<file path="config.mk">
export PLATFORM = ihp-sg13g2
export DESIGN_NAME = saikoro_reader_flat
export DESIGN_NICKNAME = d
export VERILOG_FILES = /design/src/rtl/saikoro_pkg.sv /design/src/rtl/saikoro_reader_if.sv /design/src/rtl/saikoro_lamp_dec.sv /design/src/rtl/saikoro_reader.sv /design/src/flat_wrapper.sv
export SDC_FILE = /design/constraint.sdc
export NUM_CORES = 1
export LEC_CHECK = 0
export BUFFER_PORTS_ARGS = -buffer_cell sg13g2_buf_4
export CORE_MARGIN = 24
export CORE_UTILIZATION = 53
export CTS_CLUSTER_SIZE = 6
export DETAILED_ROUTE_END_ITERATION = 7
export PLACE_DENSITY = 0.76
export SLEW_MARGIN = 20
export SYNTH_ARGS = -nofsm -noshare
export SYNTH_HDL_FRONTEND = slang
export SYNTH_SLANG_ARGS = --single-unit
export TNS_END_PERCENT = 10
</file>
<file path="constraint.sdc">
create_clock -name ck -period 1.6 [get_ports ck]
set_input_delay 0.16 -clock ck [delete_from_list [all_inputs] [get_ports ck]]
set_output_delay 0.16 -clock ck [all_outputs]
set_load 0.05 [all_outputs]
</file>
<file path="src/rtl/saikoro_pkg.sv">
// Shared lamp encoding for the saikoro die and its reader.
// Face patterns, face value width and reader FSM state type.
package saikoro_pkg;

    localparam int FACE_W = 3;

    localparam logic [6:0] LAMP_BLANK = 7'b0000000;
    localparam logic [6:0] LAMP_F1    = 7'b0001000;
    localparam logic [6:0] LAMP_F2    = 7'b1000001;
    localparam logic [6:0] LAMP_F3    = 7'b0011100;
    localparam logic [6:0] LAMP_F4    = 7'b1010101;
    localparam logic [6:0] LAMP_F5    = 7'b1011101;
    localparam logic [6:0] LAMP_F6    = 7'b1110111;

    typedef enum logic [1:0] {
        ST_IDLE,
        ST_QUAL,
        ST_WAIT_CHG
    } rd_state_e;

endpackage

</file>
<file path="src/rtl/saikoro_reader_if.sv">
// Decoded-face valid/ready channel of the saikoro reader.
// master drives the face, slave is the consumer.
interface saikoro_reader_if;
    import saikoro_pkg::*;

    logic [FACE_W-1:0] out_value;
    logic              out_valid;
    logic              out_ready;

    modport master (
        output out_value,
        output out_valid,
        input  out_ready
    );

    modport slave (
        input  out_value,
        input  out_valid,
        output out_ready
    );

endinterface

</file>
<file path="src/rtl/saikoro_lamp_dec.sv">
// Combinational pip-pattern decoder: 7-bit lamp to face value.
// value is 0 unless is_face; blank is reported separately.
module saikoro_lamp_dec
    import saikoro_pkg::*;
(
    input  logic [6:0]        lamp_i,
    output logic [FACE_W-1:0] value_o,
    output logic              is_face_o,
    output logic              is_blank_o
);

    always_comb begin
        value_o    = '0;
        is_face_o  = 1'b1;
        is_blank_o = 1'b0;
        case (lamp_i)
            LAMP_F1:    value_o = 3'd1;
            LAMP_F2:    value_o = 3'd2;
            LAMP_F3:    value_o = 3'd3;
            LAMP_F4:    value_o = 3'd4;
            LAMP_F5:    value_o = 3'd5;
            LAMP_F6:    value_o = 3'd6;
            LAMP_BLANK: begin
                is_face_o  = 1'b0;
                is_blank_o = 1'b1;
            end
            default:    is_face_o = 1'b0;
        endcase
    end

endmodule

</file>
<file path="src/rtl/saikoro_reader.sv">
// Saikoro lamp reader: debounce, decode, single-entry valid/ready output.
// Define SAIKORO_READER_HIST_EN to build the per-face roll histogram.
module saikoro_reader
    import saikoro_pkg::*;
#(
    parameter int STABLE_CYCLES = 4,
    parameter int CNT_W         = 8
) (
    input  logic             ck,
    input  logic             reset,
    input  logic [6:0]       lamp,
    saikoro_reader_if.master out_if,
    output logic             err,
    output logic             ovf,
    input  logic [2:0]       hist_sel,
    output logic [CNT_W-1:0] hist_count
);

    localparam logic [7:0] STAB_TGT = 8'(STABLE_CYCLES);

    rd_state_e         state_q, state_d;
    logic [6:0]        lamp_q;
    logic [6:0]        cand_q, cand_d;
    logic [7:0]        stab_q, stab_d;
    logic [FACE_W-1:0] val_q, val_d;
    logic              vld_q, vld_d;
    logic              err_q, err_d;
    logic              ovf_q, ovf_d;
    logic              acc;
    logic              pop;
    logic [FACE_W-1:0] dec_val;
    logic              dec_face;
    logic              dec_blank;

    always_ff @(posedge ck) begin
        if (reset) begin
            state_q <= ST_IDLE;
            lamp_q  <= LAMP_BLANK;
            cand_q  <= LAMP_BLANK;
            stab_q  <= '0;
            val_q   <= '0;
            vld_q   <= 1'b0;
            err_q   <= 1'b0;
            ovf_q   <= 1'b0;
        end else begin
            state_q <= state_d;
            lamp_q  <= lamp;
            cand_q  <= cand_d;
            stab_q  <= stab_d;
            val_q   <= val_d;
            vld_q   <= vld_d;
            err_q   <= err_d;
            ovf_q   <= ovf_d;
        end
    end

    // Any change restarts qualification; with a target of 1 it accepts at once.
    always_comb begin
        state_d = state_q;
        cand_d  = cand_q;
        stab_d  = stab_q;
        acc     = 1'b0;
        if (lamp_q != cand_q) begin
            cand_d = lamp_q;
            stab_d = 8'd1;
            if (STAB_TGT == 8'd1) begin
                acc     = 1'b1;
                state_d = ST_WAIT_CHG;
            end else begin
                state_d = ST_QUAL;
            end
        end else if (state_q == ST_QUAL) begin
            if (stab_q + 8'd1 >= STAB_TGT) begin
                stab_d  = STAB_TGT;
                acc     = 1'b1;
                state_d = ST_WAIT_CHG;
            end else begin
                stab_d = stab_q + 8'd1;
            end
        end
    end

    saikoro_lamp_dec u_dec (
        .lamp_i     (cand_d),
        .value_o    (dec_val),
        .is_face_o  (dec_face),
        .is_blank_o (dec_blank)
    );

    assign pop = vld_q && out_if.out_ready;

    always_comb begin
        val_d = val_q;
        vld_d = vld_q;
        ovf_d = ovf_q;
        err_d = acc && !dec_face && !dec_blank;
        if (acc && dec_face) begin
            if (!vld_q || pop) begin
                val_d = dec_val;
                vld_d = 1'b1;
            end else begin
                ovf_d = 1'b1;
            end
        end else if (pop) begin
            vld_d = 1'b0;
        end
    end

    assign out_if.out_value = val_q;
    assign out_if.out_valid = vld_q;
    assign err              = err_q;
    assign ovf              = ovf_q;

`ifdef SAIKORO_READER_HIST_EN
    localparam logic [CNT_W-1:0] CNT_MAX = '1;

    logic [CNT_W-1:0] cnt_q [6];
    logic [2:0]       cnt_idx;

    assign cnt_idx = dec_val - 3'd1;

    // Dropped faces still count: the histogram tracks rolls, not deliveries.
    always_ff @(posedge ck) begin
        if (reset) begin
            for (int i = 0; i < 6; i++) cnt_q[i] <= '0;
        end else if (acc && dec_face && cnt_q[cnt_idx] != CNT_MAX) begin
            cnt_q[cnt_idx] <= cnt_q[cnt_idx] + CNT_W'(1);
        end
    end

    always_comb begin
        hist_count = '0;
        if (hist_sel >= 3'd1 && hist_sel <= 3'd6) begin
            hist_count = cnt_q[hist_sel - 3'd1];
        end
    end
`else
    logic unused_hist_sel;

    assign unused_hist_sel = ^hist_sel;
    assign hist_count      = '0;
`endif

endmodule

</file>
<file path="src/flat_wrapper.sv">
// flat-port wrapper written by rule: the top's interface ports become plain ports
module saikoro_reader_flat import saikoro_pkg::*;
#(
    parameter int STABLE_CYCLES = 4,
    parameter int CNT_W         = 8
)
  (ck, reset, lamp, err, ovf, hist_sel, hist_count, out_if_out_value, out_if_out_valid, out_if_out_ready);
  saikoro_reader_if out_if_i ();
  input  logic ck;
  input  logic reset;
  input  logic [6:0] lamp;
  output logic err;
  output logic ovf;
  input  logic [2:0] hist_sel;
  output logic [CNT_W-1:0] hist_count;
  output wire logic [$bits(out_if_i.out_value)-1:0] out_if_out_value;
  output wire logic [$bits(out_if_i.out_valid)-1:0] out_if_out_valid;
  input wire logic [$bits(out_if_i.out_ready)-1:0] out_if_out_ready;
  assign out_if_out_value = out_if_i.out_value;
  assign out_if_out_valid = out_if_i.out_valid;
  assign out_if_i.out_ready = out_if_out_ready;
  saikoro_reader #(.STABLE_CYCLES(STABLE_CYCLES), .CNT_W(CNT_W)) u_core (.ck(ck), .reset(reset), .lamp(lamp), .out_if(out_if_i), .err(err), .ovf(ovf), .hist_sel(hist_sel), .hist_count(hist_count));
endmodule
</file>
After elaboration in Yosys (flattened, before gate mapping)
Cells that the tools add are included.

Add/sub/neg operators: 1. Order comparisons: 1. Equality and inequality tests: 9. Mux-type cells: 16. Bitwise gates (word level): 1. Reduce and logical (&&, ||, !) cells: 19.

Operator list (number): $eq 7x7->1 const B (4); $pmux 3 s6 (1); $mux 1 (13); $reduce_and 2->1 (5); $add 8x1->8 const B (1); $ge 8x3->1 const B (1); $mux 8 (1); $eq 7x4->1 const B (1); $eq 7x5->1 const B (1); $logic_not 7->1 (1); $mux 7 (1); $ne 7x7->1 (1); $reduce_bool 2->1 (3); $reduce_or 6->1 (1); $logic_and 1x1->1 (4); $logic_not 1->1 (3); $eq 2x1->1 const B (1); $ne 2x2->1 const B (1); $reduce_or 2->1 (1); $logic_or 1x1->1 (1); $not 1->1 (1).

Register bits after elaboration: 30. Input bits: 13.

Logic depth before layout (Yosys ltp)
Gate-level depths: netlist (run 1).

Depth in word-level cells: 8. Gate-level depth with buffers: 5. Gate-level depth less buffers: 5.

Modules after synthesis
Synthesis (run 1) repeated with hierarchy kept, for this count alone.

Cell total of the unflattened synthesis: 123. Area total of the unflattened synthesis: 2184.5 µm².

Modules (own cells, without submodules): saikoro_reader (times used 1, cells each 100, area an instance 1955.9 µm², sequential area each 1224.7 µm²); saikoro_lamp_dec (times used 1, cells each 23, area an instance 228.6 µm², sequential area each 0.0 µm²).

Worst setup path before layout (run 1)
OpenSTA, ideal clock, no wires.

Path type: reg-to-reg. Start: reg u_core.lamp_q[1]. End: reg u_core.val_q[2] (netlist: u_core.out_if.out_value[2]). Setup time: 0.122 ns. Arrival time: 1.148 ns. Setup slack: 0.331 ns. Cell stages (with the launch flop): 6. Period minus slack after synthesis: 1.269 ns. Path through: dfrbpq_1 -> xor2_1 -> nor4_1 -> nand4_1 -> nor4_2 -> mux2_1.

Cells in the longest elaborated chain, start to end: 7. Elaborated cells on any way between the ends: 14. Those cells by class: eq/ne (7); mux (4); reduce/logical (3).

RTL lines: start, declared (RTL line saikoro_reader.sv:22) `logic [6:0] lamp_q;`; start signal, assigned (RTL line saikoro_reader.sv:47) `lamp_q <= lamp;`; $ne 7x7->1 (RTL line saikoro_reader.sv:63) `if (lamp_q != cand_q) begin`; $mux 7 (RTL line saikoro_reader.sv:63); $eq 7x7->1, or another cell as far along (RTL line saikoro_lamp_dec.sv:16) `case (lamp_i)`; $reduce_or 6->1 (no source line); $mux 1 (RTL line saikoro_lamp_dec.sv:16); $logic_and 1x1->1 (RTL line saikoro_reader.sv:97) `if (acc && dec_face) begin`; $reduce_and 2->1 (no source line); end signal, assigned (RTL line saikoro_reader.sv:50) `val_q <= val_d;`; end, declared (RTL line saikoro_reader.sv:25) `logic [FACE_W-1:0] val_q, val_d;`.

Several ways; a longest one is shown, not always the timed one. A chain may end at the register's enable or synchronous reset.

Worst setup path in the final report (run 1)
Start: reg u_core.lamp_q[6]. End: reg u_core.ovf_q (netlist: u_core.ovf).

Cells in the longest elaborated chain, start to end: 7. Elaborated cells on any way between the ends: 13. Those cells by class: eq/ne (7); mux (3); reduce/logical (3).

RTL lines: $ne 7x7->1 (RTL line saikoro_reader.sv:63); $mux 7 (RTL line saikoro_reader.sv:63); $eq 7x7->1, or another cell as far along (RTL line saikoro_lamp_dec.sv:16); $reduce_or 6->1 (no source line); $mux 1 (RTL line saikoro_lamp_dec.sv:16); $logic_and 1x1->1 (*) (RTL line saikoro_reader.sv:97); $reduce_and 2->1 (no source line) (*); end signal, assigned (RTL line saikoro_reader.sv:53) `ovf_q <= ovf_d;`; end, declared (RTL line saikoro_reader.sv:28) `logic ovf_q, ovf_d;`.

Mark *: on every way between the ends. The rest lies on a longest branch, timed or not.

==> out/metrics.yaml, run 1 <==
tritoncts: "built"
dieArea_mm2: 0.0126
ff2ff_setup_slack_ns: 0.19
dpl-instance-area_mm2: 0.00257
path_cells: "xor2_1, nor4_1, nand4_1, buf_1, or3_2, o21ai_1"
finalHoldViolations: 0
timing.fmax_mhz: 710
cp.arrival_ns: 1.48
cts_resized: 0
layout_common_cells: "dfrbpq_1, tiehi, nor2b_1"
taps: 0
seqPwrFrac_pct: 75.6
worstSetupEndpointType: "register"
drtAntennaViolNets: 0
numClockSinks: 25
viasPerCell: 4.81
ir_worst_vdd_uv: 4360
vias: 822
fin_crit_sh_pct: 88.0
fill_cells: 189
numCtsBuffers: 5
switching_share_pct: 16.3
min_path_cells: 2
startpoint: "u_core.lamp_q[6]$_SDFF_PP0_"
clk_pin_slew_ns: 0.07
skew_ns: 0.00842
r2r-start: "u_core.lamp_q[6]$_SDFF_PP0_"
cp_max_fo: 5
critPathLaunchType: "register"
grt_first_pass_wirelength_mm: 5.11
netlist_instances: 124
avgSynthCellArea_um2: 17.6
crit_path_end: "u_core.ovf$_SDFFE_PP0P_"
cp.required_ns: 1.68
syn_area_mm2: 0.00218
path_class: "register to register"
relSlewSlack_pct: 91.8
area_delta_synth_final_pct: 20.8
drt-pass1-iter-count: 3
status: "completed"
max_stage_delay_ns: 0.25
p_switching_mw: 0.187
die_x_um: 112
fin_tns_setup_ns: 0
dp_hpwl_mm: 2.54
leakage_nw: 89.9
drtIter0Drc: 26
grt_pass1_vias: 849
initial_utilization_pct: 56.4
power.share.clock_pct: 16.8
report.final.slew_viol_count: 0
worst-path-stages: 6
p_int_mw: 0.960
ys_seq_elements: 25
die_height_um: 112
drive_gt1_share_pct: 13.5
rsz0062_at_grt: "no"
cp_num_buf_inv: 1
wl_per_cell_um: 18.1
grt_max_degree: 9
multi_input_area_um2: 833
yosysWarnings: 1
row_count: 16
synth.distinct_cells: 26
ys_seq_area_share_pct: 56.2
htree_levels: 2
worst_pin_slew_ns: 0.206
drt_wl_total_mm: 3.09
slowest_stage: "nand4_1"
p_total_mw: 1.15
finalSetupViolations: 0
root_buffer: "buf_2"
gp_congestion: 0.507
r2r_cells: 6
synthFlopType: "dfrbpq_1"
p_per_area_mw_per_mm2: 436
coreArea_mm2: 0.00386
ios: 27
grt_usage_pct: 3.75
drv_fanout: 0
drc: 0
port_buffers: 15
antenna_cells: 0
hold_path.class: "primary input to register"
whs_ns: 0.101
overflow: 0
fin_crit_ns: 1.41
combPwrFrac_pct: 7.6
cts_setup_buffers: 0
path_delay_family: "simple AND/OR/NAND/NOR gates"
cts_buffer_depth: 2
antenna_found_initial: 0
rr_endpoint: "u_core.ovf$_SDFFE_PP0P_"
clock_latency_ns: 0.20
seq_area_mm2: 0.00122
stdcell_area_mm2: 0.00263
fin_nets: 183
holdBufCountCts: 0
maxCapViolCount: 0
## area by class of cell
type                            instances  share of cell area (%)
Clock buffer                            5                    1.72
Clock inverter                          3                   0.620
Inverter                                5                    1.03
Multi-Input combinational cell         81                    31.6
Sequential cell                        25                    46.5
Tie cell                               33                    9.10
Timing Repair Buffer                   19                    9.37
## worst min-delay path by stage
stage / startpoint / endpoint / slack, ns
final: lamp[6] / u_core.lamp_q[6]$_SDFF_PP0_ / 0.10
after floorplan: lamp[0] / u_core.lamp_q[0]$_SDFF_PP0_ / 0.25
after global routing: lamp[0] / u_core.lamp_q[0]$_SDFF_PP0_ / 0.07
after detailed placement: u_core.ovf$_SDFFE_PP0P_ / u_core.ovf$_SDFFE_PP0P_ / 0.30
after global placement: u_core.ovf$_SDFFE_PP0P_ / u_core.ovf$_SDFFE_PP0P_ / 0.28
after CTS: lamp[6] / u_core.lamp_q[6]$_SDFF_PP0_ / 0.09
## cell usage after synthesis (all sizes together) (4+ instances only)
master  instances  area (um^2)
inv             5         27.2
buf            11         79.8
nand2b          4         36.3
nor2            6         43.5
or2             4         38.1
dfrbpq         25         1220
a21oi          11         99.8
nor2b          21          191
xor2            4         58.1
xnor2           4         58.1
## sequential cells by signal (all words and copies together), names as in the netlist
register	count
u_core.cand_q	7
u_core.lamp_q	7
u_core.out_if.out_value	3
u_core.stab_q	3
u_core.state_q	2
u_core.err	1
u_core.out_if.out_valid	1
u_core.ovf	1
## worst reg2reg max path, stage delays in order, from the launching register on
cell,delay (ns)
dfrbpq_1,0.24
xor2_1,0.12
nor4_1,0.22
nand4_1,0.26
buf_1,0.15
or3_2,0.20
o21ai_1,0.09
## per-stage QoR
step	cells	setup slack (ns)	utilization, %
2_1_floorplan	155	0.331	-
3_3_place_gp	163	0.247	66.6
3_5_place_dp	163	0.210	66.6
4_1_cts	171	0.180	68.2
5_1_grt	171	0.0741	68.2
6_report	171	0.192	68.2
## logic make-up (layout without fill, tap and decap cells)
group	Yosys count	after routing	share of synthesized area (%)
buffers and inverters	16	32	4.91
AOI/OAI and AO/OA	14	14	5.91
DFF	25	25	56.2
xor gates and xnor gates	8	8	5.33
other	2	33	0.666
muxes	3	3	2.50
and+or+nand+nor	56	56	24.5
## layer usage
metal	up-vias	routed length, um	track usage (%)
Metal1	480	-	-
Metal2	336	1730	9.84
Metal3	6	1340	5.65
Metal4	0	20	0
Metal5	-	0	0
## power by group through the flow
stage / logic, mW / registers, mW / clock network (mW)
after global placement: 0.0825 / 0.884 / 0
final: 0.0868 / 0.868 / 0.193
after floorplan: 0.0688 / 0.881 / 0
after CTS: 0.0847 / 0.867 / 0.204
after detailed placement: 0.0845 / 0.884 / 0
after global routing: 0.0957 / 0.865 / 0.234
Power figures use the tool's default switching activity.
==> inputs of run 2 (changes only) <==
Settings changed: CORE_UTILIZATION 53 to 38, PLACE_DENSITY 0.76 to 0.56, TNS_END_PERCENT 10 to 5.
==> run 2 against run 1 <==
Sequential share of layout area decreased by 0.48 points; cell area is 1.0% higher; first-iteration DRC count up 73%; die area grew 22%; highest routed layer unchanged; count of clock-buffer cells in the layout is the same.
==> out/metrics.yaml, run 2 (synthesized netlist as in run 1, its figures left out) <==
status: "completed"
p_per_area_mw_per_mm2: 456  # +4.5%
ir_worst_vdd_uv: 3370  # -23%
fill_cells: 323  # +71%
cts_setup_buffers: 0  # unchanged
fin_crit_sh_pct: 84.8  # -3.2 points
gp_congestion: 0.499  # -1.6%
drtIter0Drc: 45  # +73%
clock_latency_ns: 0.19  # about the same
grt_first_pass_wirelength_mm: 5.21  # +2.0%
timing.fmax_mhz: 737  # +3.8%
row_count: 19  # +3
seq_area_mm2: 0.00122  # unchanged
die_height_um: 124  # +10%
numClockSinks: 25  # unchanged
critPathLaunchType: "register"
antenna_cells: 0  # unchanged
antenna_found_initial: 0  # unchanged
port_buffers: 15  # unchanged
grt_usage_pct: 3.14  # -0.61 points
tritoncts: "built"
grt_max_degree: 9  # unchanged
skew_ns: 0.00440  # -0.00403 ns
hold_path.class: "primary input to register"
relSlewSlack_pct: 91.9  # about the same
cp.arrival_ns: 1.44  # -0.04 ns
initial_utilization_pct: 40.3  # -16 points
largestRegisters: "u_core.cand_q (7), u_core.lamp_q (7)"
holdBufCountCts: 0  # unchanged
cts_buffer_depth: 2  # unchanged
path_cells: "xor2_1, nor4_1, nand4_1, buf_1, nor4_2, mux2_1"
setup_slack_ns: 0.243  # +0.0510 ns
path_class: "register to register"
taps: 0  # unchanged
drc: 0  # unchanged
drt-pass1-iter-count: 3  # unchanged
root_buffer: "buf_4"
area_delta_synth_final_pct: 22.1
multi_input_area_um2: 833  # unchanged
finalSetupViolations: 0  # unchanged
post-place-ws_ns: 0.234  # +0.0244 ns
drt_wl_total_mm: 3.28  # +5.9%
ios: 27  # unchanged
layout_common_cells: "dfrbpq_1, tiehi, nor2b_1"
clk_pin_slew_ns: 0.05  # -0.02 ns
overflow: 0  # unchanged
worst_pin_slew_ns: 0.204  # -0.00177 ns
fin_crit_ns: 1.36  # -0.0510 ns
die_x_um: 124  # +10%
worstSetupEndpointType: "register"
cp.required_ns: 1.68  # about the same
grt_pass1_vias: 887  # +4.5%
fin_nets: 183  # unchanged
viasPerCell: 4.88  # +1.6%
wl_per_cell_um: 19.2  # +5.9%
slowest_stage: "dfrbpq_1"
drtAntennaViolNets: 0  # unchanged
rsz0062_at_grt: "no"
finalHoldViolations: 0  # unchanged
drv_fanout: 0  # unchanged
fin_tns_setup_ns: 0  # unchanged
cp_max_fo: 7  # +2
leakage_nw: 182  # +100%
drive_gt1_share_pct: 13.5  # unchanged
max_stage_delay_ns: 0.24  # about the same
dieArea_mm2: 0.0153  # +22%
report.final.slew_viol_count: 0  # unchanged
stdcell_area_mm2: 0.00266  # +1.0%
htree_levels: 2  # unchanged
maxCapViolCount: 0  # unchanged
numCtsBuffers: 5  # unchanged
dp_hpwl_mm: 2.59  # +1.9%
dpl-instance-area_mm2: 0.00257  # unchanged
vias: 835  # +1.6%
p_total_mw: 1.21  # +5.6%
coreArea_mm2: 0.00541  # +40%
cts_resized: 0  # unchanged
run 2: power by group:
group          switching (mW)  total (mW)  internal [mW]
clock network           0.130       0.252          0.121
registers              0.0129       0.874          0.861
logic                  0.0501      0.0861         0.0360
total                   0.193        1.21           1.02
run 2: layout make-up:
cell class | count | area share (%)
Tie cell | 33 | 9.00
Sequential cell | 25 | 46.0
Inverter | 5 | 1.02
Timing Repair Buffer | 19 | 9.28
Multi-Input combinational cell | 81 | 31.3
Clock inverter | 3 | 0.614
Clock buffer | 5 | 2.73
run 2: metrics by stage:
step | util [%] | cells | hold WS (ns)
final | 49.1 | 171 | 0.113
after global routing | 49.1 | 171 | 0.0931
after CTS | 49.1 | 171 | 0.103
after detailed placement | 47.5 | 163 | 0.299
after global placement | 47.5 | 163 | 0.287
after floorplan | - | 155 | 0.250
run 2: critical path, delay by kind of cell (launching register included):
kind	cells	cell delay (ns)
flops	1	0.24
mux	1	0.20
buf+inv	1	0.15
xor+xnor	1	0.13
simple gates	3	0.53
run 2: path summary, 6_finish.rpt:
check | startpoint | end | slack [ns] | depth (start not counted)
worst max-delay path | u_core.lamp_q[1]$_SDFF_PP0_ | u_core.out_if.out_value[0]$_SDFFE_PP0P_ | 0.24 | 6
worst min-delay path | lamp[0] | u_core.lamp_q[0]$_SDFF_PP0_ | 0.11 | 2
worst max register to register | u_core.lamp_q[1]$_SDFF_PP0_ | u_core.out_if.out_value[0]$_SDFFE_PP0P_ | 0.24 | 6
worst min register to register | u_core.ovf$_SDFFE_PP0P_ | u_core.ovf$_SDFFE_PP0P_ | 0.31 | 2
run 2: metal layers:
layer	GRT usage [%]	up-vias	wire length, um
Metal3	5.65	3	1620
Metal4	0	0	18
Metal5	0	-	0
Metal2	7.04	353	1640
Metal1	-	479	-
==> inputs of run 3 (changes only) <==
Clock period 1.6 ns to 1.25 ns, I/O delays scaled along.
==> run 3 against run 2 <==
The flow now finishes with violations (negative setup slack); via count is 9.1% higher; critical path depth stayed put; sequential power is 28% higher; clock skew is 0.0010 ns lower; core utilization is 2.9 points higher; count of clock-buffer cells in the layout stayed put; largest cell class unchanged; largest power group unchanged.
==> out/metrics.yaml, run 3 (synthesized netlist as in run 1, its figures left out) <==
dieArea_mm2: 0.0153  # unchanged
place_inst: 176  # +8.0%
finalHoldViolations: 0  # unchanged
post-place-ws_ns: -0.0668  # -0.301 ns
r2r_cells: 6  # unchanged
timing.fmax_mhz: 781  # +6.0%
drive_gt1_share_pct: 18.2  # +4.7 points
drv_fanout: 0  # unchanged
cts_buffer_depth: 2  # unchanged
ios: 27  # unchanged
fin_nets: 199  # +8.7%
relSlewSlack_pct: 92.1  # +0.21 points
fin_crit_ns: 1.28  # -0.0763 ns
drc: 0  # unchanged
grt_pass1_vias: 946  # +6.7%
max_stage_delay_ns: 0.22  # -0.02 ns
maxCapViolCount: 0  # unchanged
overflow: 0  # unchanged
drtAntennaViolNets: 0  # unchanged
drt_wl_total_mm: 3.54  # +7.9%
cp_max_fo: 5  # -2
vias: 911  # +9.1%
finalSetupViolations: 2  # +2
dp_hpwl_mm: 2.76  # +6.6%
rsz0062_at_grt: "yes"
mostFrequentLayoutCell: "tiehi"
slowest_stage: "nor4_2"
clk_pin_slew_ns: 0.05  # about the same
grt_usage_pct: 3.41  # +0.27 points
fill_cells: 305  # -5.6%
worstSetupEndpointType: "register"
worst_pin_slew_ns: 0.199  # -0.00536 ns
holdBufCountCts: 0  # unchanged
viasPerCell: 4.87  # -0.23%
min_path_cells: 2  # unchanged
rr_endpoint: "u_core.out_if.out_value[2]$_SDFFE_PP0P_"
largestRegisters: "u_core.cand_q (7), u_core.lamp_q (7)"
hold_path.class: "primary input to register"
wl_per_cell_um: 18.9  # -1.4%
path_class: "register to register"
antenna_cells: 0  # unchanged
critPathLaunchType: "register"
fin_crit_sh_pct: 102  # +18 points
path_delay_family: "simple AND/OR/NAND/NOR gates"
die_x_um: 124  # unchanged
drt-pass1-iter-count: 4  # +1
cp.required_ns: 1.33  # -0.35 ns
leakage_nw: 177  # -2.7%
tritoncts: "built"
setup_slack_ns: -0.0308  # -0.274 ns
coreArea_mm2: 0.00541  # unchanged
stdcell_count: 187  # +9.4%
grt_max_degree: 9  # unchanged
ff2ff_setup_slack_ns: -0.03  # -0.27 ns
initial_utilization_pct: 40.3  # unchanged
drtIter0Drc: 16  # -64%
min_to: "u_core.lamp_q[4]$_SDFF_PP0_"
layout_common_cells: "tiehi, dfrbpq_1, nor2b_1"
htree_levels: 2  # unchanged
cp.arrival_ns: 1.36  # -0.08 ns
clock_latency_ns: 0.19  # about the same
grt_first_pass_wirelength_mm: 5.76  # +11%
status: "finished, violations left"
cpMostUsedCell: "nand3b_1"
p_per_area_mw_per_mm2: 561  # +23%
ir_worst_vdd_uv: 3860  # +15%
numCtsBuffers: 5  # unchanged
row_count: 19  # unchanged
skew_ns: 0.00335  # -0.00104 ns
antenna_found_initial: 0  # unchanged
r2r-start: "u_core.lamp_q[5]$_SDFF_PP0_"
report.final.slew_viol_count: 0  # unchanged
port_buffers: 15  # unchanged
path_cells: "buf_2, nand3b_1, o21ai_1, nand3b_1, nor4_2, mux2_1"
die_height_um: 124  # unchanged
cp_num_buf_inv: 1  # unchanged
taps: 0  # unchanged
root_buffer: "buf_4"
gp_congestion: 0.549  # +10%
numClockSinks: 25  # unchanged
area_delta_synth_final_pct: 29.4
violations: "negative setup slack"
hold_path_startpoint: "lamp[4]"
==> run 3: cell count changes in the layout (fill, tap and decap cells not counted), sizes merged <==
cell,previous run,this run
buf,24,40
==> run 3: layout make-up <==
cell class | instances | area (um^2) | area share (%)
multi-input combinational | 81 | 846 | 30.0
tie | 33 | 240 | 8.49
clock buffer | 5 | 72.6 | 2.57
clock inverter | 3 | 16.3 | 0.579
inverter | 5 | 27.2 | 0.965
sequential | 25 | 1230 | 43.6
timing repair buffer | 35 | 388 | 13.8
==> run 3: power by group <==
part | total [mW] | internal (mW) | switching, mW
clock network | 0.331 | 0.155 | 0.176
registers | 1.12 | 1.10 | 0.0115
logic | 0.134 | 0.0583 | 0.0762
==> run 3: metal layers <==
metal	vias up	track usage, %	wire (um)
Metal1	516	-	-
Metal2	390	8.41	1930
Metal3	5	5.56	1580
Metal4	0	0	19
Metal5	-	0	0
==> run 3: worst register-to-register path, stage delays in order, from the launching register on <==
cell      delay, ns
dfrbpq_1       0.20
buf_2          0.10
nand3b_1       0.11
o21ai_1        0.15
nand3b_1       0.19
nor4_2         0.22
mux2_1         0.20
==> run 3: how the worst max path moves through the flow <==
stage | cells after the start | to | slack, ns | startpoint
finish | 6 | u_core.out_if.out_value[2]$_SDFFE_PP0P_ | -0.03 | u_core.lamp_q[5]$_SDFF_PP0_
global route | 6 | u_core.out_if.out_value[2]$_SDFFE_PP0P_ | -0.1 | u_core.lamp_q[6]$_SDFF_PP0_
CTS | 6 | u_core.out_if.out_value[2]$_SDFFE_PP0P_ | -0.03 | u_core.lamp_q[6]$_SDFF_PP0_
detailed placement | 6 | u_core.out_if.out_value[2]$_SDFFE_PP0P_ | -0.07 | u_core.lamp_q[6]$_SDFF_PP0_
global placement | 6 | u_core.out_if.out_value[1]$_SDFFE_PP0P_ | 0.003 | u_core.lamp_q[6]$_SDFF_PP0_
floorplan | 5 | u_core.out_if.out_value[2]$_SDFFE_PP0P_ | 0.003 | u_core.lamp_q[1]$_SDFF_PP0_
==> run 3: what timing repair did <==
action,CTS,global route
endpoints found under the setup margin,5,8
pin swaps,5,5
setup buffers,3,0
hold endpoints to repair,0,0
resized for setup,6,2
==> run 3: metrics by stage <==
step	power [mW]	TNS [ns]	instance area, um^2	hold WS, ns	utilization [%]
after floorplan	1.22	0	2400	0.215	-
after global placement	1.25	0	2670	0.278	49.4
after detailed placement	1.25	-0.209	2670	0.280	49.4
after CTS	1.59	-0.0611	2800	0.0671	51.8
after global routing	1.64	-0.415	2820	0.0605	52.1
final	1.58	-0.0591	2820	0.0773	52.1
